## config.mk

```make
export PLATFORM = ihp-sg13g2
export DESIGN_NAME = ror32_flat
export DESIGN_NICKNAME = d
export VERILOG_FILES = /design/src/rtl/ror32_if.sv /design/src/rtl/ror32.sv /design/src/flat_wrapper.sv
export SDC_FILE = /design/constraint.sdc
export NUM_CORES = 1
export LEC_CHECK = 0
export ABC_AREA = 1
export ABC_CLOCK_PERIOD_IN_PS = 1200
export BUFFER_PORTS_ARGS = -buffer_cell sg13g2_buf_2
export CAP_MARGIN = 20
export CORE_UTILIZATION = 55
export DETAILED_ROUTE_END_ITERATION = 16
export PLACE_DENSITY_LB_ADDON = 0.05
export SLEW_MARGIN = 5
export SYNTH_ARGS = -nofsm -noshare
export SYNTH_HDL_FRONTEND = slang
export SYNTH_SLANG_ARGS = --single-unit
export TNS_END_PERCENT = 50
```

## constraint.sdc

```tcl
create_clock -name clk -period 1.2 [get_ports clk]
set_clock_uncertainty 0.05 [all_clocks]
set_input_delay 0.18 -clock clk [delete_from_list [all_inputs] [get_ports clk]]
set_output_delay 0.18 -clock clk [all_outputs]
set_load 0.02 [all_outputs]
```

## src/rtl/ror32_if.sv

```systemverilog
// ror32_if: operand/amount/result bundle for the ror32 rotate-right unit.
// The master drives the operand and rotate amount and observes the result;
// the slave (the rotator) consumes the inputs and drives the result.
interface ror32_if;
  logic [31:0] Ra;         // operand to rotate
  logic [4:0]  shift_amt;  // rotate-right amount, 0..31
  logic [31:0] result;     // registered rotated value

  modport master (
    output Ra,
    output shift_amt,
    input  result
  );

  modport slave (
    input  Ra,
    input  shift_amt,
    output result
  );
endinterface

```

## src/rtl/ror32.sv

```systemverilog
// ror32: 32-bit registered rotate-right for the ALU ROR instruction.
// A five-stage logarithmic barrel rotator (1, 2, 4, 8, 16 positions) feeds
// a single output register, so each input pair produces its result one
// cycle later with a throughput of one per cycle.
module ror32 (
  input  logic   clk,
  input  logic   reset,
  ror32_if.slave bus
);

  // stage_w[0] is the raw operand; stage_w[k+1] is stage_w[k] optionally
  // rotated by 2**k. Every stage is a pure wire permutation, so no bit is
  // ever zero-filled and all 32 amounts are well defined.
  logic [31:0] stage_w [0:5];
  logic [31:0] result_d;
  logic [31:0] result_q;

  assign stage_w[0] = bus.Ra;

  generate
    for (genvar gi = 0; gi < 5; gi++) begin : g_stage
      localparam int AMT = 1 << gi;
      logic [31:0] rot_w;
      // Rotate right by AMT: the low AMT bits wrap around to the top.
      assign rot_w          = {stage_w[gi][AMT-1:0], stage_w[gi][31:AMT]};
      assign stage_w[gi+1]  = bus.shift_amt[gi] ? rot_w : stage_w[gi];
    end
  endgenerate

  assign result_d = stage_w[5];

  // Output register; reset wins over the data load.
  always_ff @(posedge clk) begin
    if (reset) begin
      result_q <= 32'h0000_0000;
    end else begin
      result_q <= result_d;
    end
  end

  assign bus.result = result_q;

endmodule

```

## src/flat_wrapper.sv

```systemverilog
// flat-port wrapper written by rule: the top's interface ports become plain ports
module ror32_flat 
  (clk, reset, bus_Ra, bus_shift_amt, bus_result);
  ror32_if bus_i ();
  input  logic clk;
  input  logic reset;
  input wire logic [$bits(bus_i.Ra)-1:0] bus_Ra;
  input wire logic [$bits(bus_i.shift_amt)-1:0] bus_shift_amt;
  output wire logic [$bits(bus_i.result)-1:0] bus_result;
  assign bus_i.Ra = bus_Ra;
  assign bus_i.shift_amt = bus_shift_amt;
  assign bus_result = bus_i.result;
  ror32 u_core (.clk(clk), .reset(reset), .bus(bus_i));
endmodule
```

==> impl_metrics.tcl, run 1 <==
set metrics [dict create \
    cts.htree.levels 3 \
    fill_cells 670 \
    layout_min_cycle_time_ps 1130 \
    route.antenna.remaining_nets 0 \
    final_common_cell "sg13g2_nand3_1" \
    post-synth-top-area-cell "sg13g2_nand2_2" \
    synth.distinct_cells 14 \
    mostFrequentLayoutCells "sg13g2_nand3_1, sg13g2_nand2_2, sg13g2_buf_2" \
    cts_tree "done" \
    clk_pin_slew_worst_paths_ps 40 \
    wire_length_of_the_first_global_routing_pass_mm 22.8 \
    cts_hold_buffers 0 \
    overflow 0 \
    cell_area_after_synthesis_um2 6580 \
    ctsRootBufferMaster "sg13g2_buf_4" \
    p_comb_frac 0.322 \
    finalNetCount 667 \
    io_buffer_count 70 \
    ir_drop_v 0.00893 \
    die_height_um 144 \
    detail_route.drc_violations 0 \
    synth_top_cells_by_area "sg13g2_nand2_2, sg13g2_nand3_1, sg13g2_dfrbpq_1" \
    detailed_place_hpwl_mm 12.3 \
    cts_made_buffers 9 \
    antenna_found_initial 0 \
    worstPathBufferInverterCount 5 \
    timing_hold_violations_final 0 \
    intPower_uw 2240 \
    power.share.switching 0.282 \
    yosysWarnings 1 \
    drt_iter0_markers 347 \
    core.rowCount 28 \
    maximum_number_of_pins_on_one_net_before_global_route_repair 9 \
    critical-path-top-cell-by-count "sg13g2_nand2_2" \
    complex_gate_fraction_of_the_synthesized_area 0 \
    net-switching-power_uw 878 \
    path_max_fanout 8 \
    insertedDiodeCount 0 \
    synthSimpleGateAreaFrac 0.636 \
    via_count 3605 \
    total_power_uw 3120 \
    final_max_slew_viols 0 \
    timing.critical_path.depth 13 \
    first_global_vias 3612 \
    largest_reg_flops 32 \
    leakagePower_uw 0.294 \
    finalCritPeriodShare 0.945 \
    post_cts_resized 1 \
    worstMarginPinSlew_ps 260 \
    crit_path_cell_trace "buf_2 > buf_8 > inv_16 > buf_16 > buf_2 > nand2_2 > nand3_1 > nand3_1 > nand3_1 > nand2_2 > nand2_2 > nand2_2 > nor2b_2" \
    yosysTopAreaCellShare 0.294 \
    gp_congestion 0.488 \
    seq_power_share 0.502 \
    viasPerCell 5.76 \
    crit_path_start_kind "input port" \
    timing.critical_path.to_type "flip-flop" \
    synth.mux.area_fraction 0 \
    rsz_0062_raised_after_global_routing "false" \
    taps 0 \
    timing.critical_path.required_ps 1250 \
    drtPass1Iterations 4 \
    final_layout_size_suffix_gt1_frac 0.506 \
    holdCritPathClass "input port to flip-flop" \
    power_per_cell_area_nw_per_um2 416 \
    timing.critical_path.arrival_ps 1190 \
    slew_headroom 0.896 \
    run_status "finished, final reports clean" \
    cts.sink_count 32 \
    placed_cells_incl_taps 617 \
    cap_violations 0 \
    boundaryPins 71 \
    total_of_flip_flops_plus_latches_after_synthesis 32 \
    crit_type "input port to flip-flop" \
    die_w_um 144 \
    die_area_um2 20800 \
    fin_util 0.649 \
    max_freq_mhz 882 \
    finish.cell_count_without_fillers 626 \
    cts-root-to-sink-buffers 2 \
    initial_utilization 0.571 \
    slowest_delay_ps 140 \
    average_routed_wire_per_standard_cell_um 22.7 \
    route.final.wire_length_mm 14.2 \
    gr-usage-all-layers 0.0932 \
    cp-endpoint "u_core.bus.result[0]" \
    portion_of_the_post_synthesis_area_used_by_sequential_elements 0.238 \
    number_of_max_fanout_violations_in_the_final_report 0 \
    crit_start "bus_shift_amt[0]" \
    relative_area_change_from_synthesis_to_final_layout_pct 13.8 \
    fp.coreArea_um2 11500 \
    netlist_instances 493 \
    synthXorXnorAreaFrac 0 \
    crit_slowest_cell "sg13g2_buf_2" \
    synth_comb_area_leader "simple AND/OR/NAND/NOR gates" \
    postSynthAreaPerCell_um2 13.3 \
    post_cts.repair.setup_buffers 0 \
    path_delay_family "simple AND/OR/NAND/NOR gates" \
    finalSetupViolations 0 \
    power_frac_clock 0.176 \
]
[how the worst min path moves through the flow]
stage	startpoint	to	slack, ps	cells past startpoint
floorplan	reset	u_core.bus.result[26]	260	3
finish	reset	u_core.bus.result[7]	160	4
detailed placement	u_core.bus.result[26]	bus_result[26]	370	1
global placement	u_core.bus.result[19]	bus_result[19]	370	1
global route	reset	u_core.bus.result[7]	140	4
CTS	reset	u_core.bus.result[7]	140	4
[cells by family (layout without fill, tap and decap cells)]
family	Yosys count	count (layout)
buf+inv	44	146
other cells	1	32
flops	32	32
simple gates	416	416
[cell usage after synthesis]
cell type	count
sg13g2_buf_1	5
sg13g2_buf_16	5
sg13g2_buf_2	6
sg13g2_buf_4	11
sg13g2_buf_8	11
sg13g2_dfrbpq_1	32
sg13g2_inv_16	1
sg13g2_inv_2	4
sg13g2_inv_8	1
sg13g2_nand2_1	14
sg13g2_nand2_2	178
sg13g2_nand3_1	192
sg13g2_nor2b_2	32
sg13g2_tiehi	1
[layer usage]
metal	wire (µm)	GRT usage	share of wire
Metal2	8210	0.268	0.58
Metal3	5200	0.123	0.37
Metal4	769	0.00110	0.054
Metal5	0	0	0
[tightest hold or removal path, stage by stage]
cell and delay (ps):
sg13g2_buf_2 60, sg13g2_inv_2 80, sg13g2_nand2_2 50, sg13g2_nor2b_2 20
[area by class of cell]
cell class	count	area [µm²]	share of cell area
Multi-Input combinational cell	416	4190	0.559
Timing Repair Buffer	131	1290	0.172
Inverter	6	81.6	0.0109
Sequential cell	32	1570	0.209
Tie cell	32	232	0.0310
Clock buffer	9	131	0.0174
[per-stage QoR]
step,TNS (ps),instance area (µm²),setup slack (ps),hold WS [ps]
2_1_floorplan,0,6810,245,260
3_3_place_gp,-289,7350,-39.9,372
3_5_place_dp,-6860,7360,-241,372
4_1_cts,0,7490,75.2,144
5_1_grt,0,7490,5.14,143
6_report,0,7490,66.5,158
[power groups by stage]
| stage | registers [µW] | logic (µW) | clock network, µW |
|---|---|---|---|
| after global routing | 1570 | 1100 | 628 |
| after CTS | 1570 | 1000 | 581 |
| final | 1570 | 1000 | 549 |
| after floorplan | 1640 | 698 | 0 |
| after detailed placement | 1580 | 1000 | 0 |
| after global placement | 1580 | 983 | 0 |
No activity file was read; power rests on OpenSTA's default activity.
==> run 2, diff against run 1 <==
--- a/config.mk
+++ b/config.mk
@@ -8,10 +8,11 @@
 export ABC_AREA = 1
 export ABC_CLOCK_PERIOD_IN_PS = 1200
 export BUFFER_PORTS_ARGS = -buffer_cell sg13g2_buf_2
-export CAP_MARGIN = 20
+export CAP_MARGIN = 15
 export CORE_UTILIZATION = 55
 export DETAILED_ROUTE_END_ITERATION = 16
-export PLACE_DENSITY_LB_ADDON = 0.05
+export GPL_TIMING_DRIVEN = 0
+export PLACE_DENSITY = 0.9
 export SLEW_MARGIN = 5
 export SYNTH_ARGS = -nofsm -noshare
 export SYNTH_HDL_FRONTEND = slang
==> run 2 against run 1 <==
- clock-buffer cell count stayed put
- total power is 2.0% higher
- global-route usage is 2.0 points higher
- non-clock buffer count is 5 higher
- via count is 13% higher
- final area is 3.7% higher
- utilization is 2.4 points higher
- largest power group unchanged
==> impl_metrics.tcl, run 2 (synthesis results as in run 1) <==
set metrics [dict create \
    timing.critical_path.arrival_ps 1200 \
    finalCritPeriodShare 0.957 \
    final_area_um2 7770 \
    final_max_slew_viols 0 \
    slew_headroom 0.864 \
    max_freq_mhz 871 \
    wire_length_of_the_first_global_routing_pass_mm 26.6 \
    worstHoldStart "reset" \
    ir_drop_v 0.00912 \
    die_area_um2 20800 \
    detailed_place_hpwl_mm 15.1 \
    finish.cell_count_without_fillers 631 \
    leakagePower_uw 0.295 \
    antenna_found_initial 0 \
    finalSetupViolations 0 \
    route.antenna.remaining_nets 0 \
    timing.critical_path.to_type "flip-flop" \
    metal3RoutedLength_mm 6.32 \
    cts.htree.levels 3 \
    fill_cells 600 \
    die_height_um 144 \
    clk_pin_slew_worst_paths_ps 40 \
    worstMarginPinSlew_ps 341 \
    largest_reg_flops 32 \
    rsz_0062_raised_after_global_routing "false" \
    average_routed_wire_per_standard_cell_um 27.6 \
    detail_route.drc_violations 0 \
    initial_utilization 0.571 \
    crit_type "input port to flip-flop" \
    taps 0 \
    crit_path_start_kind "input port" \
    crit_start "bus_shift_amt[0]" \
    mostFrequentLayoutCells "sg13g2_nand3_1, sg13g2_nand2_2, sg13g2_buf_2" \
    timing.critical_path.required_ps 1250 \
    via_count 4073 \
    overflow 0 \
    placed_cells_incl_taps 622 \
    run_status "finished, final reports clean" \
    dp_slack_ps -186 \
    die_w_um 144 \
    io_buffer_count 65 \
    route.final.wire_length_mm 17.4 \
    fp.coreArea_um2 11500 \
    final.setup.worst_slack_ps 51.5 \
    gr-usage-all-layers 0.113 \
    ctsRootBufferMaster "sg13g2_buf_4" \
    gp_congestion 0.595 \
    cts_made_buffers 9 \
    final.hold.worst_slack_ps 115 \
    cap_violations 0 \
    path_max_fanout 8 \
    finalNetCount 672 \
    maximum_number_of_pins_on_one_net_before_global_route_repair 9 \
    layout_min_cycle_time_ps 1150 \
    cts.sink_count 32 \
    wire_length_the_detailed_router_placed_on_metal2_mm 8.17 \
    final_layout_size_suffix_gt1_frac 0.515 \
    timing_hold_violations_final 0 \
    core.rowCount 28 \
    relative_area_change_from_synthesis_to_final_layout_pct 18.1 \
    totalNegativeSetupSlack_ps 0 \
    insertedDiodeCount 0 \
    power_per_cell_area_nw_per_um2 409 \
    cts-root-to-sink-buffers 2 \
    metal4_wirelength_mm 2.71 \
    drt_iter0_markers 527 \
    first_global_vias 3861 \
    drtPass1Iterations 4 \
    number_of_max_fanout_violations_in_the_final_report 0 \
    final_common_cell "sg13g2_nand3_1" \
    cts_tree "done" \
    holdCritPathClass "input port to flip-flop" \
    viasPerCell 6.45 \
    placement.cell_area_um2 7640 \
    boundaryPins 71 \
]
-- run 2: cell count changes in the layout (fill, tap and decap cells not counted) --
cell and delta:
sg13g2_buf_1 -3, sg13g2_buf_8 +2, sg13g2_buf_16 +4, sg13g2_buf_2 -8, sg13g2_buf_4 +10
-- run 2: worst max-delay path: stages --
cell	delay [ps]
sg13g2_buf_16	70
sg13g2_inv_16	30
sg13g2_buf_16	60
sg13g2_buf_1	200
sg13g2_nand2_2	100
sg13g2_nand3_1	70
sg13g2_nand3_1	160
sg13g2_nand3_1	80
sg13g2_nand2_2	80
sg13g2_nand2_2	40
sg13g2_nor2b_2	120
-- run 2: metal layers --
metal,up-vias,share of wire,GRT usage
Metal3,376,0.36,0.148
Metal2,1761,0.47,0.295
Metal1,1910,-,-
Metal4,26,0.16,0.0318
Metal5,-,0.014,0
-- run 2: final timing paths --
check	to	slack [ps]	cells after the start
max	u_core.bus.result[2]	50	11
min	u_core.bus.result[26]	120	4
-- run 2: power by group --
group	switching (µW)	internal (µW)
Sequential	14.7	1550
Combinational	647	452
Clock	240	273
Total	901	2280
-- run 2: cell type report --
cell class              count  area, µm²  area share
flip-flops and latches     32       1570       0.202
tie cells                  32        232      0.0299
repair buffers             98        833       0.107
multi-input cells         416       4190       0.539
plain buffers              38        737      0.0948
inverters                   6       81.6      0.0105
clock buffers               9        131      0.0168
-- run 2: what timing repair did --
item                                    CTS  global route
setup buffers                             0             0
hold buffers                              0             0
endpoints found under the setup margin    0            13
resized for setup                         0             2
-- run 2: stage by stage --
step | utilization | power, µW
2_1_floorplan | - | 2340
3_3_place_gp | 0.641 | 2590
3_5_place_dp | 0.662 | 2660
4_1_cts | 0.673 | 3180
5_1_grt | 0.674 | 3320
6_report | 0.674 | 3180
==> run 3, diff against run 2 <==
--- a/config.mk
+++ b/config.mk
@@ -9,6 +9,7 @@
 export ABC_CLOCK_PERIOD_IN_PS = 1200
 export BUFFER_PORTS_ARGS = -buffer_cell sg13g2_buf_2
 export CAP_MARGIN = 15
+export CORE_MARGIN = 30
 export CORE_UTILIZATION = 55
 export DETAILED_ROUTE_END_ITERATION = 16
 export GPL_TIMING_DRIVEN = 0
==> run 3 against run 2 <==
- first-iteration DRC count down 14%
- sequential power about the same
- hold slack better by 0.78 ps
- largest power group unchanged
==> impl_metrics.tcl, run 3 (synthesis results as in run 1) <==
set metrics [dict create \
    run_status "finished, final reports clean" \
    power_per_cell_area_nw_per_um2 409 \
    timing_hold_violations_final 0 \
    placement.cell_area_um2 7640 \
    crit_type "input port to flip-flop" \
    seq_power_share 0.493 \
    final_area_um2 7770 \
    relative_area_change_from_synthesis_to_final_layout_pct 18.1 \
    holdCritPathClass "input port to flip-flop" \
    cts_tree "done" \
    insertedDiodeCount 0 \
    max_freq_mhz 874 \
    power_frac_clock 0.162 \
    die_height_um 169 \
    wire_length_of_the_first_global_routing_pass_mm 27.1 \
    detail_route.drc_violations 0 \
    worstPathBufferInverterCount 3 \
    rsz_0062_raised_after_global_routing "false" \
    cts-root-to-sink-buffers 2 \
    timing.critical_path.required_ps 1250 \
    timing.critical_path.arrival_ps 1190 \
    drtPass1Iterations 5 \
    viasPerCell 6.37 \
    first_global_vias 3973 \
    final_layout_size_suffix_gt1_frac 0.517 \
    core.rowCount 28 \
    drt_iter0_markers 452 \
    via_count 4018 \
    gr-usage-all-layers 0.0847 \
    die_area_um2 28700 \
    leakagePower_uw 0.287 \
    cts.sink_count 32 \
    critical-path-top-cell-by-count "sg13g2_nand2_2" \
    slew_headroom 0.862 \
    number_of_max_fanout_violations_in_the_final_report 0 \
    gp_congestion 0.573 \
    detailed_place_hpwl_mm 15.5 \
    slowest_delay_ps 210 \
    final_max_slew_viols 0 \
    net-switching-power_uw 901 \
    cts.htree.levels 3 \
    ctsRootBufferMaster "sg13g2_buf_4" \
    layout_min_cycle_time_ps 1140 \
    metal4_wirelength_mm 2.21 \
    path_delay_family "simple AND/OR/NAND/NOR gates" \
    die_w_um 169 \
    ir_drop_v 0.00599 \
    average_routed_wire_per_standard_cell_um 28.3 \
    final_common_cell "sg13g2_nand3_1" \
    power.share.switching 0.283 \
    fp.coreArea_um2 11500 \
    clk_pin_slew_worst_paths_ps 40 \
    cts_made_buffers 9 \
    fin_util 0.674 \
    io_buffer_count 65 \
    overflow 0 \
    finalSetupViolations 0 \
    boundaryPins 71 \
    post_cts.repair.setup_buffers 0 \
    cap_violations 0 \
    crit_slowest_cell "sg13g2_buf_1" \
    initial_utilization 0.571 \
    cts_hold_buffers 0 \
    largest_reg_flops 32 \
    metal3RoutedLength_mm 7.07 \
    route.final.wire_length_mm 17.9 \
    crit_path_start_kind "input port" \
    finalNetCount 672 \
    crit_path_cell_trace "buf_16 > buf_16 > buf_1 > nand2_2 > nand3_1 > nand3_1 > nand3_1 > nand2_2 > nand2_2 > nand2_2 > nor2b_2" \
    taps 0 \
    antenna_found_initial 0 \
    mostFrequentLayoutCells "sg13g2_nand3_1, sg13g2_nand2_2, sg13g2_buf_2" \
    maximum_number_of_pins_on_one_net_before_global_route_repair 9 \
    intPower_uw 2280 \
    finalCritPeriodShare 0.953 \
    timing.critical_path.to_type "flip-flop" \
    dr.max_layer_used "Metal5" \
    path_max_fanout 8 \
    worstMarginPinSlew_ps 347 \
    route.antenna.remaining_nets 0 \
    p_comb_frac 0.345 \
    wire_length_the_detailed_router_placed_on_metal2_mm 8.38 \
]
## run 3: cell types whose count changed in the layout (fill, tap and decap cells not counted)
| cell | previous run | this run |
|---|---|---|
| sg13g2_buf_1 | 36 | 35 |
| sg13g2_buf_2 | 73 | 74 |
## run 3: power by group through the flow
stage          registers, µW  logic, µW  clock network (µW)
2_1_floorplan           1640        698                   0
3_3_place_gp            1580       1020                   0
3_5_place_dp            1580       1080                   0
4_1_cts                 1570       1080                 534
5_1_grt                 1570       1180                 574
6_report                1570       1100                 515
## run 3: what timing repair did
item	in CTS	in global routing
gates resized for setup	0	3
endpoints found under the hold margin	0	0
setup endpoints to repair	0	8
## run 3: worst paths after layout
| path | startpoint | end | slack (ps) | depth (start not counted) |
|---|---|---|---|---|
| max | bus_shift_amt[0] | u_core.bus.result[2] | 60 | 11 |
| min | reset | u_core.bus.result[27] | 120 | 4 |
## run 3: per-stage QoR
| step | TNS [ps] | std cells | setup slack [ps] | power [µW] | hold WS (ps) |
|---|---|---|---|---|---|
| floorplan | 0 | 524 | 245 | 2340 | 260 |
| global placement | 0 | 589 | 94.1 | 2600 | 336 |
| detailed placement | -4340 | 622 | -167 | 2660 | 344 |
| CTS | 0 | 631 | 69.4 | 3190 | 101 |
| global route | 0 | 631 | 5.27 | 3330 | 109 |
| finish | 0 | 631 | 56.0 | 3180 | 116 |
## run 3: layer usage
metal	vias up	global-route usage
Metal5	-	0
Metal4	21	0.00767
Metal3	320	0.126
Metal2	1761	0.216
Metal1	1916	-
## run 3: final cells by class
cell class / instances / area [µm²]
Timing Repair Buffer: 98 / 835
Buffer: 38 / 737
Inverter: 6 / 81.6
Multi-Input combinational cell: 416 / 4190
Fill cell: 633 / 3760
Sequential cell: 32 / 1570
Tie cell: 32 / 232
Clock buffer: 9 / 131
